## src/rtl/vedic_mul_pkg.sv

```systemverilog
// Shared types and sizing for the round-robin arbiter in front of a single vedic 8x8 multiplier.
package vedic_mul_pkg;

  localparam int unsigned NUM_REQ_DEF = 4;
  localparam int unsigned OP_W        = 8;
  localparam int unsigned PROD_W      = 16;

  // Tag width for n requesters, never narrower than one bit.
  function automatic int unsigned id_w(input int unsigned n);
    return (n > 1) ? $clog2(n) : 1;
  endfunction

  typedef enum logic [1:0] {
    IDLE = 2'd0,
    MUL  = 2'd1,
    HOLD = 2'd2
  } state_e;

endpackage

```

## src/rtl/vedic_mul_arbiter_vedic_8X8.sv

```systemverilog
// Combinational 8x8 unsigned multiplier built from vedic 2x2 -> 4x4 -> 8x8 crosswise blocks.
module vedic_8X8
  import vedic_mul_pkg::*;
(
  input  logic [OP_W-1:0]   i_a,
  input  logic [OP_W-1:0]   i_b,
  output logic [PROD_W-1:0] o_prod_c
);

  function automatic logic [3:0] v2(input logic [1:0] a, input logic [1:0] b);
    logic c1, c2, cy, t;
    c1 = a[1] & b[0];
    c2 = a[0] & b[1];
    cy = c1 & c2;
    t  = a[1] & b[1];
    return {t & cy, t ^ cy, c1 ^ c2, a[0] & b[0]};
  endfunction

  // Each level combines four half-width products: low, two cross terms, high.
  function automatic logic [7:0] v4(input logic [3:0] a, input logic [3:0] b);
    logic [3:0] p0, p1, p2, p3;
    p0 = v2(a[1:0], b[1:0]);
    p1 = v2(a[3:2], b[1:0]);
    p2 = v2(a[1:0], b[3:2]);
    p3 = v2(a[3:2], b[3:2]);
    return 8'(p0) + 8'({p1, 2'b00}) + 8'({p2, 2'b00}) + {p3, 4'b0000};
  endfunction

  function automatic logic [15:0] v8(input logic [7:0] a, input logic [7:0] b);
    logic [7:0] p0, p1, p2, p3;
    p0 = v4(a[3:0], b[3:0]);
    p1 = v4(a[7:4], b[3:0]);
    p2 = v4(a[3:0], b[7:4]);
    p3 = v4(a[7:4], b[7:4]);
    return 16'(p0) + 16'({p1, 4'b0000}) + 16'({p2, 4'b0000}) + {p3, 8'b0000_0000};
  endfunction

  assign o_prod_c = v8(i_a, i_b);

endmodule

```

## src/rtl/vedic_mul_arbiter.sv

```systemverilog
// Round-robin arbiter sharing one vedic 8x8 multiplier among NUM_REQ requesters.
// Fixed two-edge latency from transfer to res_valid; result held until consumed.
module vedic_mul_arbiter
  import vedic_mul_pkg::*;
#(
  parameter int unsigned NUM_REQ = NUM_REQ_DEF,
  parameter int unsigned ID_W    = id_w(NUM_REQ)
) (
  input  logic                          clk,
  input  logic                          rst_n,
  input  logic [NUM_REQ-1:0]            req_valid,
  input  logic [NUM_REQ-1:0][OP_W-1:0]  req_a,
  input  logic [NUM_REQ-1:0][OP_W-1:0]  req_b,
  output logic [NUM_REQ-1:0]            req_ready,
  output logic                          res_valid,
  output logic [PROD_W-1:0]             res_data,
  output logic [ID_W-1:0]               res_id,
  input  logic                          res_ready,
  output logic                          busy
);

  state_e              r_state;
  logic [ID_W-1:0]     r_ptr;
  logic [OP_W-1:0]     r_op_a;
  logic [OP_W-1:0]     r_op_b;
  logic [ID_W-1:0]     r_tag;
  logic                r_res_valid;
  logic [PROD_W-1:0]   r_res_data;
  logic [ID_W-1:0]     r_res_id;
  logic                r_busy;

  logic [NUM_REQ-1:0]  w_grant;
  logic [ID_W-1:0]     w_gnt_id;
  logic [ID_W-1:0]     w_idx;
  logic                w_found;
  logic                w_xfer;
  logic [ID_W-1:0]     w_ptr_nxt;
  logic [PROD_W-1:0]   w_prod;

  // Round-robin search starting at r_ptr, ascending with wrap; first valid wins.
  always_comb begin
    w_grant  = '0;
    w_gnt_id = '0;
    w_idx    = '0;
    w_found  = 1'b0;
    for (int unsigned k = 0; k < NUM_REQ; k++) begin
      w_idx = ID_W'((32'(r_ptr) + k) % NUM_REQ);
      if (!w_found && req_valid[w_idx]) begin
        w_found         = 1'b1;
        w_grant[w_idx]  = 1'b1;
        w_gnt_id        = w_idx;
      end
    end
  end

  assign w_xfer    = (r_state == IDLE) && w_found;
  assign w_ptr_nxt = (w_gnt_id == ID_W'(NUM_REQ - 1)) ? '0 : w_gnt_id + ID_W'(1);

  // rst_n gating keeps req_ready quiet while reset is held with requests pending.
  assign req_ready = ((r_state == IDLE) && rst_n) ? w_grant : '0;

  vedic_8X8 u_mul (
    .i_a      (r_op_a),
    .i_b      (r_op_b),
    .o_prod_c (w_prod)
  );

  always_ff @(posedge clk or negedge rst_n) begin
    if (!rst_n) begin
      r_state     <= IDLE;
      r_ptr       <= '0;
      r_op_a      <= '0;
      r_op_b      <= '0;
      r_tag       <= '0;
      r_res_valid <= 1'b0;
      r_res_data  <= '0;
      r_res_id    <= '0;
      r_busy      <= 1'b0;
    end else begin
      case (r_state)
        IDLE: begin
          if (w_xfer) begin
            r_op_a  <= req_a[w_gnt_id];
            r_op_b  <= req_b[w_gnt_id];
            r_tag   <= w_gnt_id;
            r_ptr   <= w_ptr_nxt;
            r_state <= MUL;
            r_busy  <= 1'b1;
          end
        end
        MUL: begin
          r_res_data  <= w_prod;
          r_res_id    <= r_tag;
          r_res_valid <= 1'b1;
          r_state     <= HOLD;
        end
        HOLD: begin
          if (res_ready) begin
            r_res_valid <= 1'b0;
            r_state     <= IDLE;
            r_busy      <= 1'b0;
          end
        end
        default: begin
          r_res_valid <= 1'b0;
          r_state     <= IDLE;
          r_busy      <= 1'b0;
        end
      endcase
    end
  end

  assign res_valid = r_res_valid;
  assign res_data  = r_res_data;
  assign res_id    = r_res_id;
  assign busy      = r_busy;

endmodule

```

## config.mk

```make
export PLATFORM = asap7
export DESIGN_NAME = vedic_mul_arbiter
export DESIGN_NICKNAME = d
export VERILOG_FILES = /design/src/rtl/vedic_mul_pkg.sv /design/src/rtl/vedic_mul_arbiter_vedic_8X8.sv /design/src/rtl/vedic_mul_arbiter.sv
export SDC_FILE = /design/constraint.sdc
export NUM_CORES = 1
export LEC_CHECK = 0
export BUFFER_PORTS_ARGS = -buffer_cell BUFx2_ASAP7_75t_R
export CAP_MARGIN = 0
export CORE_MARGIN = 0.75
export CORE_UTILIZATION = 64
export CORNER = BC
export CTS_BUF_LIST = BUFx4_ASAP7_75t_R BUFx8_ASAP7_75t_R
export DETAILED_ROUTE_END_ITERATION = 10
export PLACE_DENSITY = 0.9
export SLEW_MARGIN = 20
export SYNTH_ARGS = -nofsm -noshare
export SYNTH_HDL_FRONTEND = slang
export SYNTH_HIERARCHICAL = 1
export SYNTH_MINIMUM_KEEP_SIZE = 0
export SYNTH_SLANG_ARGS = --single-unit
```

## constraint.sdc

```tcl
# times in ps, capacitances in fF
create_clock -name clk -period 770 [get_ports clk]
set_input_delay 38.5 -clock clk [delete_from_list [all_inputs] [get_ports clk]]
set_output_delay 38.5 -clock clk [all_outputs]
set_load 5 [all_outputs]
```

## asap7_excerpts/config.mk

```make
# From asap7/config.mk (excerpt)
# A value set with ?= is a default, which the design's own settings replace.
export DONT_USE_CELLS          = *x1p*_ASAP7* *xp*_ASAP7*
export DONT_USE_CELLS          += SDF* ICG*
export PLACE_DENSITY ?= 0.60
export MIN_ROUTING_LAYER       ?= M2
export MIN_CLK_ROUTING_LAYER   ?= M4
export MAX_ROUTING_LAYER       ?= M7
```

## asap7_excerpts/tech.lef

```lef
# From asap7/lef/asap7_tech_1x_201209.lef (excerpt)
LAYER M1
  TYPE ROUTING ;
  DIRECTION VERTICAL ;
  PITCH 0.036 ;
  WIDTH 0.018 ;
END M1
LAYER M2
  TYPE ROUTING ;
  DIRECTION HORIZONTAL ;
  WIDTH 0.018 ;
  PITCH 0.045 0.036 ;
END M2
LAYER M3
  TYPE ROUTING ;
  DIRECTION VERTICAL ;
  PITCH 0.036 ;
  WIDTH 0.018 ;
END M3
LAYER M4
  TYPE ROUTING ;
  DIRECTION HORIZONTAL ;
  PITCH 0.048 ;
  WIDTH 0.024 ;
END M4
LAYER M5
  TYPE ROUTING ;
  DIRECTION VERTICAL ;
  PITCH 0.048 ;
  WIDTH 0.024 ;
END M5
LAYER M6
  TYPE ROUTING ;
  DIRECTION HORIZONTAL ;
  PITCH 0.064 ;
  WIDTH 0.032 ;
END M6
LAYER M7
  TYPE ROUTING ;
  DIRECTION VERTICAL ;
  PITCH 0.064 ;
  WIDTH 0.032 ;
  TYPE ROUTING ;
  DIRECTION VERTICAL ;
END M7
# From asap7/lef/asap7sc7p5t_28_R_1x_220121a.lef (excerpt)
SITE asap7sc7p5t
  CLASS CORE ;
  SIZE 0.054 BY 0.270 ;
END asap7sc7p5t
```

## asap7_excerpts/setRC.tcl

```tcl
# From asap7/setRC.tcl (excerpt)
# kohm/um and fF/um, for estimates until the routed wires are extracted.
set_layer_rc -layer M2 -resistance 4.62311E-02 -capacitance 1.84542E-01
set_layer_rc -layer M3 -resistance 3.63251E-02 -capacitance 1.53955E-01
set_layer_rc -layer M4 -resistance 2.03083E-02 -capacitance 1.89434E-01
set_layer_rc -layer M5 -resistance 1.93005E-02 -capacitance 1.71593E-01
set_layer_rc -layer M6 -resistance 1.18619E-02 -capacitance 1.76146E-01
set_layer_rc -layer M7 -resistance 1.25311E-02 -capacitance 1.47030E-01
set_wire_rc -signal -resistance 3.23151E-02 -capacitance 1.73323E-01
set_wire_rc -clock -resistance 5.13971E-02 -capacitance 1.44549E-01
```

## asap7_excerpts/cells.lib

```liberty
/* An excerpt, not the whole library; the values are those that the flow read. Cells: for some kinds
   of gate, the type with the most total area after synthesis (run 1). It also covers part of the
   worst setup path after synthesis (run 1). Delay tables are given for some arcs of that path, cut
   to the rows and columns near its slews and loads. Of an arc's conditions, only those that set its
   delay on the path are kept. Units and nominal conditions, the same in each file, are given once.
   Everything else is left out. */
/* asap7/lib/NLDM/asap7sc7p5t_AO_RVT_FF_nldm_211120.lib.gz */
library (asap7sc7p5t_AO_RVT_FF_nldm_211120) {
  delay_model : table_lookup;
  capacitive_load_unit (1,ff);
  leakage_power_unit : "1pW";
  time_unit : "1ps";
  voltage_unit : "1V";
  nom_temperature : 0;
  nom_voltage : 0.77;
  operating_conditions (PVT_0P77V_0C) {
    process : 1;
    temperature : 0;
    voltage : 0.77;
  }
  cell (AO21x1_ASAP7_75t_R) {
    area : 0.08748;
    leakage_power () {
      value : 82.0151;
    }
    pin (Y) {
      direction : output;
      function : "(A1 * A2) + (B)";
    }
    pin (A1) {
      direction : input;
      capacitance : 0.620008;
    }
    pin (A2) {
      direction : input;
      capacitance : 0.634173;
    }
    pin (B) {
      direction : input;
      capacitance : 0.634463;
    }
  }
}
/* asap7/lib/NLDM/asap7sc7p5t_INVBUF_RVT_FF_nldm_220122.lib.gz */
library (asap7sc7p5t_INVBUF_RVT_FF_nldm_211120) {
  lu_table_template (delay_template_7x7_x1) {
    variable_1 : input_net_transition;
    variable_2 : total_output_net_capacitance;
  }
  cell (BUFx2_ASAP7_75t_R) {
    area : 0.0729;
    pin (Y) {
      direction : output;
      function : "A";
      timing () {
        related_pin : "A";
        timing_sense : positive_unate;
        timing_type : combinational;
        cell_rise (delay_template_7x7_x1) {
          index_1 ("5, 10, 20, 40");
          index_2 ("5.76, 11.52");
          values ( \
            "19.2469, 27.0069", \
            "20.7855, 28.5441", \
            "23.4934, 31.2509", \
            "27.2907, 35.1222" \
          );
        }
      }
    }
    pin (A) {
      direction : input;
      capacitance : 0.577042;
    }
  }
}
/* asap7/lib/NLDM/asap7sc7p5t_SIMPLE_RVT_FF_nldm_211120.lib.gz */
library (asap7sc7p5t_SIMPLE_RVT_FF_nldm_250407) {
  lu_table_template (delay_template_7x7) {
    variable_1 : input_net_transition;
    variable_2 : total_output_net_capacitance;
  }
  cell (AND3x1_ASAP7_75t_R) {
    area : 0.08748;
    pin (Y) {
      direction : output;
      function : "(A * B * C)";
      timing () {
        related_pin : "C";
        timing_sense : positive_unate;
        timing_type : combinational;
        cell_rise (delay_template_7x7) {
          index_1 ("10, 20, 40");
          index_2 ("0.72, 1.44");
          values ( \
            "17.804, 20.4043", \
            "19.0026, 21.6116", \
            "20.7297, 23.4116" \
          );
        }
      }
    }
    pin (A) {
      direction : input;
      capacitance : 0.653322;
    }
    pin (B) {
      direction : input;
      capacitance : 0.612447;
    }
    pin (C) {
      direction : input;
      capacitance : 0.645417;
    }
  }
  cell (FAx1_ASAP7_75t_R) {
    area : 0.20412;
    cell_leakage_power : 145.43;
    leakage_power () {
      value : 145.43;
    }
    pin (CON) {
      direction : output;
      function : "(!A * !B) + (!A * !CI) + (!B * !CI)";
      timing () {
        related_pin : "CI";
        timing_sense : negative_unate;
        timing_type : combinational;
        when : "(!A * B)";
        cell_rise (delay_template_7x7) {
          index_1 ("5, 10, 20, 40");
          index_2 ("1.44, 2.88, 5.76");
          values ( \
            "17.357, 24.9282, 39.8634", \
            "18.8075, 26.4331, 41.4159", \
            "21.8717, 29.5052, 44.5427", \
            "27.7676, 35.8551, 50.8996" \
          );
        }
      }
    }
    pin (SN) {
      direction : output;
      function : "(A * B * !CI) + (A * !B * CI) + (!A * B * CI) + (!A * !B * !CI)";
    }
    pin (A) {
      direction : input;
      capacitance : 2.04328;
    }
    pin (B) {
      direction : input;
      capacitance : 2.24198;
    }
    pin (CI) {
      direction : input;
      capacitance : 1.65129;
    }
  }
  cell (XNOR2x2_ASAP7_75t_R) {
    area : 0.16038;
    pin (Y) {
      direction : output;
      function : "(A * B) + (!A * !B)";
      timing () {
        related_pin : "B";
        timing_sense : negative_unate;
        timing_type : combinational;
        when : "!A";
        cell_fall (delay_template_7x7) {
          index_1 ("5, 10, 20, 40, 80");
          index_2 ("1.44, 2.88");
          values ( \
            "24.56, 27.1547", \
            "25.7601, 28.3497", \
            "27.6704, 30.2613", \
            "30.3133, 32.8804", \
            "34.0129, 36.5606" \
          );
        }
      }
    }
    pin (A) {
      direction : input;
      capacitance : 1.08224;
    }
    pin (B) {
      direction : input;
      capacitance : 1.01434;
    }
  }
}
/* asap7/lib/NLDM/asap7sc7p5t_SEQ_RVT_FF_nldm_220123.lib */
library (asap7sc7p5t_SEQ_RVT_FF_nldm_220123) {
  cell (DFFASRHQNx1_ASAP7_75t_R) {
    area : 0.37908;
    leakage_power () {
      value : 190.671;
    }
    pin (QN) {
      direction : output;
      function : "IQN";
    }
    pin (CLK) {
      direction : input;
      capacitance : 0.503152;
    }
    pin (D) {
      direction : input;
      capacitance : 0.623429;
    }
    pin (RESETN) {
      direction : input;
      capacitance : 0.802909;
    }
    pin (SETN) {
      direction : input;
      capacitance : 1.16446;
    }
    ff (IQN,IQNN) {
      clear : "!SETN";
      clocked_on : "CLK";
      next_state : "!D";
      preset : "!RESETN";
    }
  }
}
```

# --- Yosys cells after proc, flatten, opt, wreduce, memory -nomap -nowiden ---
# Index checks and enable logic that the tools add are counted.
word_totals:
  regBits: 42
  out_inout_bits: 24
  word_cells: 233
op_classes:
  addsub: 19
  n_lt_le_gt_ge: 9
  n_eq_ne: 5
  muxes: 41
  bitwise: 133
  n_reduce_logical: 17
op_table:
  columns: ["op", "count"]
  rows:
  - ["$and 1x1->1", 96]
  - ["$add 8x6->8", 4]
  - ["$add 8x8->8", 4]
  - ["$bmux 8 s2", 2]
  - ["$xor 1x1->1", 32]
  - ["$add 4x6->7", 4]
  - ["$mux 4", 5]
  - ["$add 16x12->16", 1]
  - ["$add 16x16->16", 1]
  - ["$mux 8", 2]
  - ["$lt 2x3->1 const B", 5]
  - ["$mux 1", 14]
  - ["$mux 2", 7]
  - ["$add 8x12->13", 1]
  - ["$or 4x4->4", 3]
  - ["$logic_and 1x1->1", 9]
  - ["$bmux 1 s2", 4]
  - ["$demux 1 s2", 4]
  - ["$ge 2x1->1 const B", 4]
  - ["$pmux 1 s3", 2]
  - ["$pmux 2 s3", 1]
  - ["$reduce_and 2->1", 3]
  - ["$add 2x1->2 const B", 2]
  - ["$add 2x2->2 const B", 2]
  - ["7 further kinds", 12]

# --- Logic depth before layout (Yosys ltp) ---
# Gate-level depths: netlist (run 1).
depth:
  depth_word: 15
  ltp_mapped: 24
  ltp_nobuf: 23

# --- Modules after synthesis ---
# The synthesis (run 1) kept the hierarchy.
by_module_without_submodules:
  columns: ["mod", "n_inst", "cells_each", "area_per_inst_um2", "seq_area_each_um2"]
  rows:
  - ["vedic_mul_arbiter", 1, 290, 37.573, 15.921]
  - ["vedic_8X8", 1, 303, 32.601, 0.000]

# --- Worst setup path after synthesis (run 1) ---
# Ideal clock, no wire load.
synth_path:
  path_kind: "register to register"
  from: "register r_op_b[2]"
  to: "register r_res_data[12], in the netlist res_data[12]"
  setup_ps: 14.8
  t_arrival_ps: 524.6
  t_required_ps: 755.2
  setup_slack_ps: 230.6
  path_stages_with_launch: 25
  path_buffers: 2
  synth_period_minus_slack_ps: 539.4
  cell_sequence: "DFFASRHQNx1 INVx1 BUFx2 BUFx2 AND2x2 XNOR2x2 FAx1 NOR2x1 FAx1 INVx1 FAx1 XNOR2x2 XNOR2x2 FAx1 INVx1 FAx1 INVx1 FAx1 MAJx2 MAJx2 MAJx2 AO21x1 XNOR2x1 AND3x1 AO21x1"
synth_via:
  elab_chain_len: 8
synth_lines:
  columns: ["element", "line_no", "text"]
  rows:
  - ["start: declaration", "vedic_mul_arbiter.sv:25", "logic [OP_W-1:0] r_op_b;"]
  - ["start signal: assignment", "vedic_mul_arbiter.sv:84", "r_op_b <= req_b[w_gnt_id];"]
  - ["$and 1x1->1", "vedic_mul_arbiter_vedic_8X8.sv:12", "c1 = a[1] & b[0];"]
  - ["$and 1x1->1", "vedic_mul_arbiter_vedic_8X8.sv:14", "cy = c1 & c2;"]
  - ["$xor 1x1->1 / $and 1x1->1 (equally long branches)", "vedic_mul_arbiter_vedic_8X8.sv:16", "return {t & cy, t ^ cy, c1 ^ c2, a[0] & b[0]};"]
  - ["$add 8x6->8", "vedic_mul_arbiter_vedic_8X8.sv:26", "return 8'(p0) + 8'({p1, 2'b00}) + 8'({p2, 2'b00}) + {p3, 4'b0000};"]
  - ["$add 8x8->8", "vedic_mul_arbiter_vedic_8X8.sv:26", null]
  - ["$add 8x12->13 (*)", "vedic_mul_arbiter_vedic_8X8.sv:35", "return 16'(p0) + 16'({p1, 4'b0000}) + 16'({p2, 4'b0000}) + {p3, 8'b0000_0000};"]
  - ["$add 16x12->16 (*)", "vedic_mul_arbiter_vedic_8X8.sv:35", null]
  - ["$add 16x16->16 (*)", "vedic_mul_arbiter_vedic_8X8.sv:35", null]
  - ["named net w_prod[12]", "vedic_mul_arbiter.sv:38", "logic [PROD_W-1:0] w_prod;"]
  - ["end signal: assignment", "vedic_mul_arbiter.sv:92", "r_res_data <= w_prod;"]
  - ["end: declaration", "vedic_mul_arbiter.sv:28", "logic [PROD_W-1:0] r_res_data;"]
# The timed path passes the listed nets; every way through them passes the cells marked *.
# A chain may end at the register's enable or synchronous reset.

# --- Worst setup path after layout (run 1) ---
layout_path:
  from: "register r_op_b[0]"
  to: "register r_res_data[12], in the netlist res_data[12]"
layout_via:
  elab_chain_len: 9
layout_lines:
  columns: ["element", "line_no"]
  rows:
  - ["$and 1x1->1", "vedic_mul_arbiter_vedic_8X8.sv:12"]
  - ["$and 1x1->1", "vedic_mul_arbiter_vedic_8X8.sv:14"]
  - ["$xor 1x1->1 / $and 1x1->1 (equally long branches)", "vedic_mul_arbiter_vedic_8X8.sv:16"]
  - ["$add 4x6->7", "vedic_mul_arbiter_vedic_8X8.sv:26"]
  - ["$add 8x6->8", "vedic_mul_arbiter_vedic_8X8.sv:26"]
  - ["$add 8x8->8", "vedic_mul_arbiter_vedic_8X8.sv:26"]
  - ["$add 8x12->13 (*)", "vedic_mul_arbiter_vedic_8X8.sv:35"]
  - ["$add 16x12->16 (*)", "vedic_mul_arbiter_vedic_8X8.sv:35"]
  - ["$add 16x16->16 (*)", "vedic_mul_arbiter_vedic_8X8.sv:35"]
  - ["named net w_prod[12]", "vedic_mul_arbiter.sv:38"]
# Marks and branches as above.

# --- Cells and area after synthesis (run 1), for the excerpt's cell types ---
synth_cell_usage:
  columns: ["cell", "count", "area_um2"]
  rows:
  - ["DFFASRHQNx1", 42, 15.921]
  - ["AO21x1", 78, 6.823]
  - ["FAx1", 29, 5.919]
  - ["AND3x1", 66, 5.774]
  - ["XNOR2x2", 27, 4.330]
  - ["BUFx2", 27, 1.968]
  - ["types not in the excerpt (37)", 324, 29.437]
  - ["all cells", 593, 70.174]

# --- Worst setup path after synthesis (run 1), arc by arc ---
# Ideal clock, no wire load.
synth_launch:
  path_kind: "register to register"
  launch_clock_arrival_ps: 0.0
synth_path_arcs:
  columns: ["cell", "pins", "edges", "in_slew_ps", "output_load_fF", "arc_delay_ps"]
  rows:
  - ["DFFASRHQNx1", "CLK -> QN", "rise -> fall", 0.0, 0.68, 34.8]
  - ["INVx1", "A -> Y", "fall -> rise", 14.1, 1.14, 8.9]
  - ["BUFx2", "A -> Y", "rise -> rise", 10.8, 6.39, 21.9]
  - ["BUFx2", "A -> Y", "rise -> rise", 21.8, 7.06, 25.6]
  - ["AND2x2", "A -> Y", "rise -> rise", 24.0, 1.01, 17.1]
  - ["XNOR2x2", "B -> Y", "rise -> fall", 7.5, 2.24, 26.6]
  - ["FAx1", "B -> SN", "fall -> rise", 10.6, 1.97, 41.1]
  - ["NOR2x1", "A -> Y", "rise -> fall", 46.1, 2.04, 19.8]
  - ["FAx1", "A -> CON", "fall -> rise", 22.6, 0.68, 18.2]
  - ["INVx1", "A -> Y", "rise -> fall", 26.1, 2.04, 13.0]
  - ["FAx1", "A -> CON", "fall -> rise", 16.0, 2.28, 25.0]
  - ["XNOR2x2", "B -> Y", "rise -> fall", 41.6, 1.08, 29.8]
  - ["(+2 left out)", null, null, null, null, null]
  - ["FAx1", "CON -> SN", "fall -> rise", 23.6, 0.68, 13.3]
  - ["INVx1", "A -> Y", "rise -> fall", 25.0, 1.65, 11.5]
  - ["FAx1", "CI -> CON", "fall -> rise", 14.0, 1.76, 21.7]
  - ["INVx1", "A -> Y", "rise -> fall", 36.6, 1.65, 13.3]
  - ["FAx1", "CI -> CON", "fall -> rise", 16.4, 1.74, 22.3]
  - ["MAJx2", "A -> Y", "rise -> rise", 36.2, 1.07, 23.8]
  - ["MAJx2", "C -> Y", "rise -> rise", 8.9, 2.09, 19.2]
  - ["MAJx2", "C -> Y", "rise -> rise", 12.0, 0.63, 17.2]
  - ["AO21x1", "A2 -> Y", "rise -> rise", 7.7, 1.64, 16.0]
  - ["XNOR2x1", "A -> Y", "rise -> rise", 12.9, 0.65, 16.3]
  - ["AND3x1", "C -> Y", "rise -> rise", 11.5, 0.63, 17.7]
  - ["AO21x1", "B -> Y", "rise -> rise", 8.9, 0.62, 11.2]
synth_capture:
  t_arrival_ps: 524.6
  t_required_ps: 755.2
  setup_slack_ps: 230.6

==> results.ini, run 1 <==
[pwr]
pwr-share-comb_pct = 81.5
internal-power_mw = 0.6042
power_leakage_nw = 46.17
p_sw_share_pct = 47.01
power_frac_seq_pct = 14.3
clockPowerShare_pct = 4.2
p_sw_mw = 0.5362
power_density_nw_per_um2 = 14660
peakVddDrop_v = 0.008761

[sta]
layout_setup_ws_ps = 198.4
setup_tns_ps = 0
rsz0062_at_grt = false
clock_skew_ps = 3.352
max_slew_margin_pct = 54.23
timing.final.crit_share_pct = 74.24
setup_viol = 0
finalHoldViolCount = 0
worst_slew_pin_slew_ps = 146.5
finalMaxSlewViolations = 0
holdWs_ps = 10.38
timing.fmax_mhz = 1749
layout_min_cycle_time_ps = 571.6

[floorplanning]
die_h_um = 11.97
start_util_pct = 65.63
io_pins = 95
die_area_um2 = 143.3
design.core.area_um2 = 106.9
row_count = 38
die_w_um = 11.97

[synthesis]
synthSimpleGateAreaFrac_pct = 24.43
synth-adder-area-share_pct = 10.12
yosys.area.top_type = DFFASRHQNx1
yosys.cell_count.top_type = INVx1
syn_area_um2 = 70.17
synth_comb_area_leader = simple AND/OR/NAND/NOR gates
async_reset_ff_share_pct = 100.0
avgSynthCellArea_um2 = 0.1183
synth-seq-cells = 42
ys_top_cells_by_count = INVx1, AO21x1, AND3x1
ys.flop_type = DFFASRHQNx1
synth_cell_types = 43
synth-compound-area-share_pct = 21.30
ys_top_cells_by_area = DFFASRHQNx1, AO21x1, FAx1
yosys.area.top_type_share_pct = 22.69
yosysWarnings = 33
synthXorXnorAreaFrac_pct = 9.225
ys_seq_area_share_pct = 22.69
syn_inst = 593

[placed_design]
pre_cts_ws_ps = 200.8
io_buffers = 94
hpwl_um = 1050
gp_congestion = 0.5615
post_dp_cell_area_um2 = 77.03

[detailed_routing]
routed_via_density = 6.804
drtIter0Drc = 126
drtAntennaViolNets = 0
vias = 5205
wl_um = 1301
drc = 0
wl_per_cell_um = 1.701
first_pass_iters = 4

[cts]
root_buffer = BUFx4
htree_levels = 2
cts_tree = built
post-cts-setup-buffers = 0
cts_made_buffers = 5
hold_buffers = 0
clock_latency_ps = 43
clk_pin_slew_ps = 19
cts_sinks = 42
cts.repair.resized = 0
clockBufferDepth = 2

[global_route]
grt_pass1_vias = 5156
grt_max_degree = 44
grt-ovfl-total = 0
grt_pass1_wl_um = 2207
grt_util_all_layers_pct = 11.00

[critical_path]
regToRegEndpoint = res_data[12]$_DFFE_PN0P_
path_cells = INVx1 > AND2x2 > XNOR2x2 > FAx1 > NOR2x1 > FAx1 > INVx1 > FAx1 > INVx1 > FAx1 > NOR2x1 > FAx1 > INVx1 > FAx1 > MAJx2 > MAJx2 > MAJx2 > AO21x1 > XNOR2x1 > AND3x1 > AO21x1
timing.rr.start = r_op_b[0]$_DFFE_PN0P_
crit_slowest_cell = INVx1
crit_fanout = 20
crit_start = r_op_b[0]$_DFFE_PN0P_
crit_path_start_kind = register
crit_required_ps = 800
critPathMostFrequentCell = FAx1
crit_path_end_kind = register
max_stage_delay_ps = 52
crit_end = res_data[12]$_DFFE_PN0P_
reg2reg_depth = 21
arrival_ps = 602
rrSetupSlack_ps = 198
criticalPathCategory = reg -> reg

[final_layout]
antenna_cells = 0
final_layout_size_suffix_gt1_share_pct = 33.09
num-fill-cells = 577
areaGrowthSynthToFinish_pct = 10.87
nets = 788
design_area_um2 = 77.80

[outcome]
status = completed

[min_path]
hp-class = in -> reg

[run]
drv_cap = 0

stage by stage:
stage / std cells / utilization, % / power (mW)
floorplan: 634 / - / 1.041
global placement: 756 / 71.82 / 1.075
detailed placement: 757 / 72.03 / 1.092
CTS: 765 / 72.76 / 1.140
global route: 765 / 72.76 / 1.182
finish: 765 / 72.76 / 1.140
logic make-up after synthesis:
family | Yosys count
AOI/OAI and AO/OA | 142
xor gates and xnor gates | 40
adders and majority gates | 38
buffers and inverters | 144
DFF | 42
other | 1
and+or+nand+nor | 186
power by group through the flow:
stage                     Sequential (mW)  Clock, mW  Combinational [mW]
final                               0.163     0.0481               0.929
after global routing                0.165     0.0506               0.967
after detailed placement            0.165          0               0.927
after floorplan                     0.151          0               0.890
after CTS                           0.162     0.0481               0.929
after global placement              0.164          0               0.910
worst min-delay path by stage:
stage | slack [ps] | startpoint | cells after the start | end
global placement | 48 | res_data[1]$_DFFE_PN0P_ | 2 | res_data[1]$_DFFE_PN0P_
CTS | 9 | res_ready | 3 | r_state[1]$_DFFE_PN0P_
global route | 8 | res_ready | 3 | r_state[1]$_DFFE_PN0P_
detailed placement | 48 | res_data[11]$_DFFE_PN0P_ | 2 | res_data[11]$_DFFE_PN0P_
finish | 10 | res_ready | 3 | r_state[1]$_DFFE_PN0P_
floorplan | 22 | rst_n | 0 | busy$_DFFE_PN0P_
per-layer routing:
layer / wire length [um] / share of wire (%) / track usage [%] / up-vias
M5: 25 / 1.9 / 2.434 / 0
M7: 0 / 0 / 0 / -
M3: 691 / 53 / 23.40 / 322
M2: 453 / 35 / 23.97 / 2807
M6: 0 / 0 / 0 / 0
M1: - / - / - / 2041
M4: 129 / 9.9 / 3.607 / 35
final cells by class:
type                            instances  area (um^2)  share of cell area (%)
Clock buffer                            6       0.6124                  0.7871
Clock inverter                          2       0.1604                  0.2061
Inverter                               96        4.301                   5.528
Multi-Input combinational cell        406        45.66                   58.70
Sequential cell                        42        15.92                   20.46
Tap cell                               76        2.216                   2.849
Tie cell                               42        1.837                   2.361
Timing Repair Buffer                   95        7.086                   9.108
critical path: cells and delay by family (launching register included):
family / cells / cell delay [ps]
DFF: 1 / 41
adders and majority gates: 9 / 264
xor gates and xnor gates: 2 / 44
buffers and inverters: 4 / 94
and+or+nand+nor: 4 / 86
AOI/OAI and AO/OA: 2 / 29
flip-flops by register name, indices dropped and copies added (netlist names):
| signal | count |
|---|---|
| busy | 1 |
| res_valid | 1 |
| r_op_b | 8 |
| r_tag | 2 |
| r_ptr | 2 |
| res_id | 2 |
| r_op_a | 8 |
| r_state | 2 |
| res_data | 16 |
layout by cell type, fill, tap and decap left out, types with 7 or more instances in the layout:
| master | synthesis | routed |
|---|---|---|
| AND2x2 | 41 | 41 |
| AND3x1 | 66 | 66 |
| AND4x1 | 12 | 12 |
| AO21x1 | 78 | 78 |
| AO221x1 | 18 | 18 |
| AO22x1 | 7 | 7 |
| BUFx2 | 27 | 94 |
| DFFASRHQNx1 | 42 | 42 |
| FAx1 | 29 | 29 |
| INVx1 | 93 | 93 |
| MAJx2 | 9 | 9 |
| NAND2x1 | 37 | 37 |
| NOR2x1 | 8 | 8 |
| OA21x2 | 14 | 14 |
| OR3x1 | 8 | 8 |
| TIEHIx1 | 1 | 42 |
| XNOR2x2 | 27 | 27 |
| XOR2x2 | 9 | 9 |
Note: power is estimated with default switching activity, not from simulation.
==> inputs of run 2 (changes only) <==
- ABC_AREA: default -> 1
- CORE_UTILIZATION: 64 -> 54
- PLACE_DENSITY: 0.9 -> 0.81
- clock period: 770 -> 460 ps (I/O delays scaled with it)
==> run 2 against run 1 <==
  * The flow now finishes with violations (negative setup slack)
  * Final area grew 23%
  * Synthesized cell count is 15% higher
  * Die area is 30% higher
  * Via count up 11%
  * Register-to-register slack got worse by 210 ps
  * Routed wire length rose by 13%
  * Synthesized area increased by 14%
  * Global-route usage fell by 0.71 points
  * Maximum frequency is 20% higher
  * Sequential share of layout area decreased by 3.8 points
  * Hold slack got worse by 9.3 ps
  * Critical endpoint is now res_data[14]$_DFFE_PN0P_
==> results.ini, run 2 <==
[synthesis]
ys_seq_area_share_pct = 19.91  ; -2.8 points
yosys.area.top_type = DFFASRHQNx1
synthXorXnorAreaFrac_pct = 10.28  ; +1.1 points
ys_top_cells_by_count = INVx1, NAND2x1, AND2x2
yosys.area.top_type_share_pct = 19.91  ; -2.8 points
synth-adder-area-share_pct = 8.715  ; -1.4 points
async_reset_ff_share_pct = 100.0  ; unchanged
synth-seq-cells = 42  ; unchanged
ys.flop_type = DFFASRHQNx1
yosys.cell_count.top_type = INVx1
avgSynthCellArea_um2 = 0.1173  ; -0.91%
ys_top_cells_by_area = DFFASRHQNx1, NAND2x1, XOR2x2
synth_comb_area_leader = simple AND/OR/NAND/NOR gates
syn_inst = 682  ; +15%
synth-compound-area-share_pct = 16.48  ; -4.8 points
yosysWarnings = 33  ; unchanged
syn_area_um2 = 79.97  ; +14%
synthSimpleGateAreaFrac_pct = 32.47  ; +8.0 points
synth_cell_types = 34  ; -21%

[outcome]
violations = negative setup slack
status = complete, but fails checks

[cts]
root_buffer = BUFx4
clock_latency_ps = 45  ; about the same
clk_pin_slew_ps = 22  ; +3 ps
htree_levels = 2  ; unchanged
cts_sinks = 42  ; unchanged
cts_made_buffers = 5  ; unchanged
clockBufferDepth = 2  ; unchanged
cts_tree = built

[global_route]
grt_max_degree = 46  ; +4.5%
grt_pass1_vias = 5691  ; +10%
grt_pass1_wl_um = 2532  ; +15%
grt_util_all_layers_pct = 10.28  ; -0.71 points
grt-ovfl-total = 0  ; unchanged

[detailed_routing]
drtAntennaViolNets = 0  ; unchanged
dr_wl_m4_um = 138  ; +7.0%
drc = 0  ; unchanged
first_pass_iters = 5  ; +1
wl_um = 1471  ; +13%
wl_m3_um = 745  ; +7.8%
vias = 5760  ; +11%
drtIter0Drc = 97  ; -23%
routed_via_density = 6.050  ; -11%
wl_per_cell_um = 1.545  ; -9.1%
wl_m2_um = 570  ; +26%

[floorplanning]
die_h_um = 13.67  ; +14%
row_count = 44  ; +16%
start_util_pct = 55.40  ; -10 points
design.core.area_um2 = 144.3  ; +35%
die_w_um = 13.67  ; +14%
io_pins = 95  ; unchanged
die_area_um2 = 186.8  ; +30%

[sta]
timing.fmax_mhz = 2102  ; +20%
setup_viol = 6  ; +6
layout_min_cycle_time_ps = 475.8  ; -95.88 ps
rsz0062_at_grt = true
finalMaxSlewViolations = 0  ; unchanged
finalHoldViolCount = 0  ; unchanged
layout_setup_ws_ps = -15.77  ; -214.1 ps
clock_skew_ps = 3.125  ; -0.2267 ps
timing.final.crit_share_pct = 103.4  ; +29 points
worst_slew_pin_slew_ps = 153.0  ; +6.507 ps
max_slew_margin_pct = 52.20  ; -2.0 points

[critical_path]
critPathMostFrequentCell = FAx1
criticalPathCategory = reg -> reg
rrSetupSlack_ps = -16  ; -214 ps
arrival_ps = 507  ; -95 ps
max_stage_delay_ps = 45  ; -7 ps
regToRegEndpoint = res_data[14]$_DFFE_PN0P_
path_cells = INVx2 > BUFx4f > NAND2x2 > XOR2x1 > NAND2x2 > XOR2x2 > FAx1 > FAx1 > INVx1 > MAJx2 > MAJx2 > OR2x2 > FAx1 > XOR2x2 > NOR2x2 > AOI21x1 > OAI21x1 > AND2x2 > NOR2x1 > AND3x1 > AO21x1
crit_slowest_cell = DFFASRHQNx1
crit_required_ps = 491  ; -309 ps
reg2reg_depth = 21  ; unchanged
crit_fanout = 4  ; -80%
crit_start = r_op_b[1]$_DFFE_PN0P_
crit_path_start_kind = register
crit_path_end_kind = register
timing.rr.start = r_op_b[1]$_DFFE_PN0P_
crit_end = res_data[14]$_DFFE_PN0P_

[final_layout]
layout_commonest_cell = INVx1
largest_reg_flops = 16  ; unchanged
final_cell_mix = INVx1, BUFx2, NAND2x1
final_layout_size_suffix_gt1_share_pct = 38.89  ; +5.8 points
areaGrowthSynthToFinish_pct = 19.67
antenna_cells = 0  ; unchanged
nets = 963  ; +22%

[placed_design]
pre_cts_ws_ps = -29.69  ; -230.5 ps
io_buffers = 94  ; unchanged
gp_congestion = 0.6074  ; +8.2%
hpwl_um = 1267  ; +21%

[run]
drv_cap = 0  ; unchanged

[min_path]
hp-class = in -> reg

[run 2: changes by cell type after synthesis, sizes merged, moves of 19 or more]
| cell | before | now |
|---|---|---|
| AO221 | 19 | 0 |
| INV | 96 | 126 |
| NOR2 | 9 | 46 |
| OAI21 | 5 | 45 |
| NAND2 | 39 | 101 |
| XOR2 | 12 | 42 |
| XNOR2 | 28 | 9 |
| AO21 | 79 | 27 |
| AND3 | 66 | 44 |
| AOI21 | 4 | 38 |
[run 2: timing repair]
action	in CTS	in global routing
gates resized for setup	8	3
setup buffers	10	5
hold buffers	1	0
endpoints found under the setup margin	7	8
pin swaps	13	10
hold endpoints to repair	3	0
[run 2: area by class of cell]
type                            instances  area, um^2
Tie cell                               42       1.837
Inverter                              126       5.759
Multi-Input combinational cell        476       54.86
Clock buffer                            5      0.5103
Sequential cell                        42       15.92
Tap cell                               88       2.566
Clock inverter                          3      0.4957
Fill cell                             706       48.64
Timing Repair Buffer                  170       13.75
[run 2: how the worst min path moves through the flow]
stage / from / end / slack, ps / cells after the start
5_1_grt: req_b[11] / r_op_b[3]$_DFFE_PN0P_ / 1 / 4
6_report: req_a[23] / r_op_a[7]$_DFFE_PN0P_ / 1 / 5
3_5_place_dp: res_ready / r_state[1]$_DFFE_PN0P_ / 47 / 3
2_1_floorplan: rst_n / busy$_DFFE_PN0P_ / 6 / 0
3_3_place_gp: res_ready / res_valid$_DFFE_PN0P_ / 46 / 3
4_1_cts: req_b[11] / r_op_b[3]$_DFFE_PN0P_ / 0.4 / 4
[run 2: kinds of logic (layout without fill, tap and decap cells)]
group | after synthesis | count (layout)
AND/OR/NAND/NOR | 269 | 269
buffers and inverters | 163 | 304
AO/OA/AOI/OAI | 119 | 119
XOR/XNOR | 51 | 51
flip-flops | 42 | 42
adder cells (fa/ha/maj) | 37 | 37
other | 1 | 42
[run 2: per-layer routing]
metal	GRT usage [%]	share of wire, %
M2	24.35	39
M3	21.16	51
M4	3.061	9.4
M5	1.281	1.1
M6	0	0
M7	0	0
[run 2: stage by stage]
stage	utilization, %	cells	cell area (um^2)	hold WS, ps	setup TNS (ps)
global route	66.30	952	95.70	0.9868	-199.8
finish	66.30	952	95.70	1.105	-67.82
global placement	64.46	929	93.05	46.22	-98.34
floorplan	-	723	82.32	6.097	-77.02
detailed placement	64.46	929	93.05	46.97	-147.0
CTS	65.96	948	95.21	0.4229	-61.66
[run 2: critical path, delay by kind of cell (launching register included)]
kind / cells / cell delay, ps
adder cells (fa/ha/maj): 5 / 150
AND/OR/NAND/NOR: 7 / 95
XOR/XNOR: 3 / 83
buffers and inverters: 3 / 48
flip-flops: 1 / 45
AO/OA/AOI/OAI: 3 / 38
Power of run 2 is not shown: default switching activity piles up to over one toggle a cycle in this logic, so the estimate is an artifact.
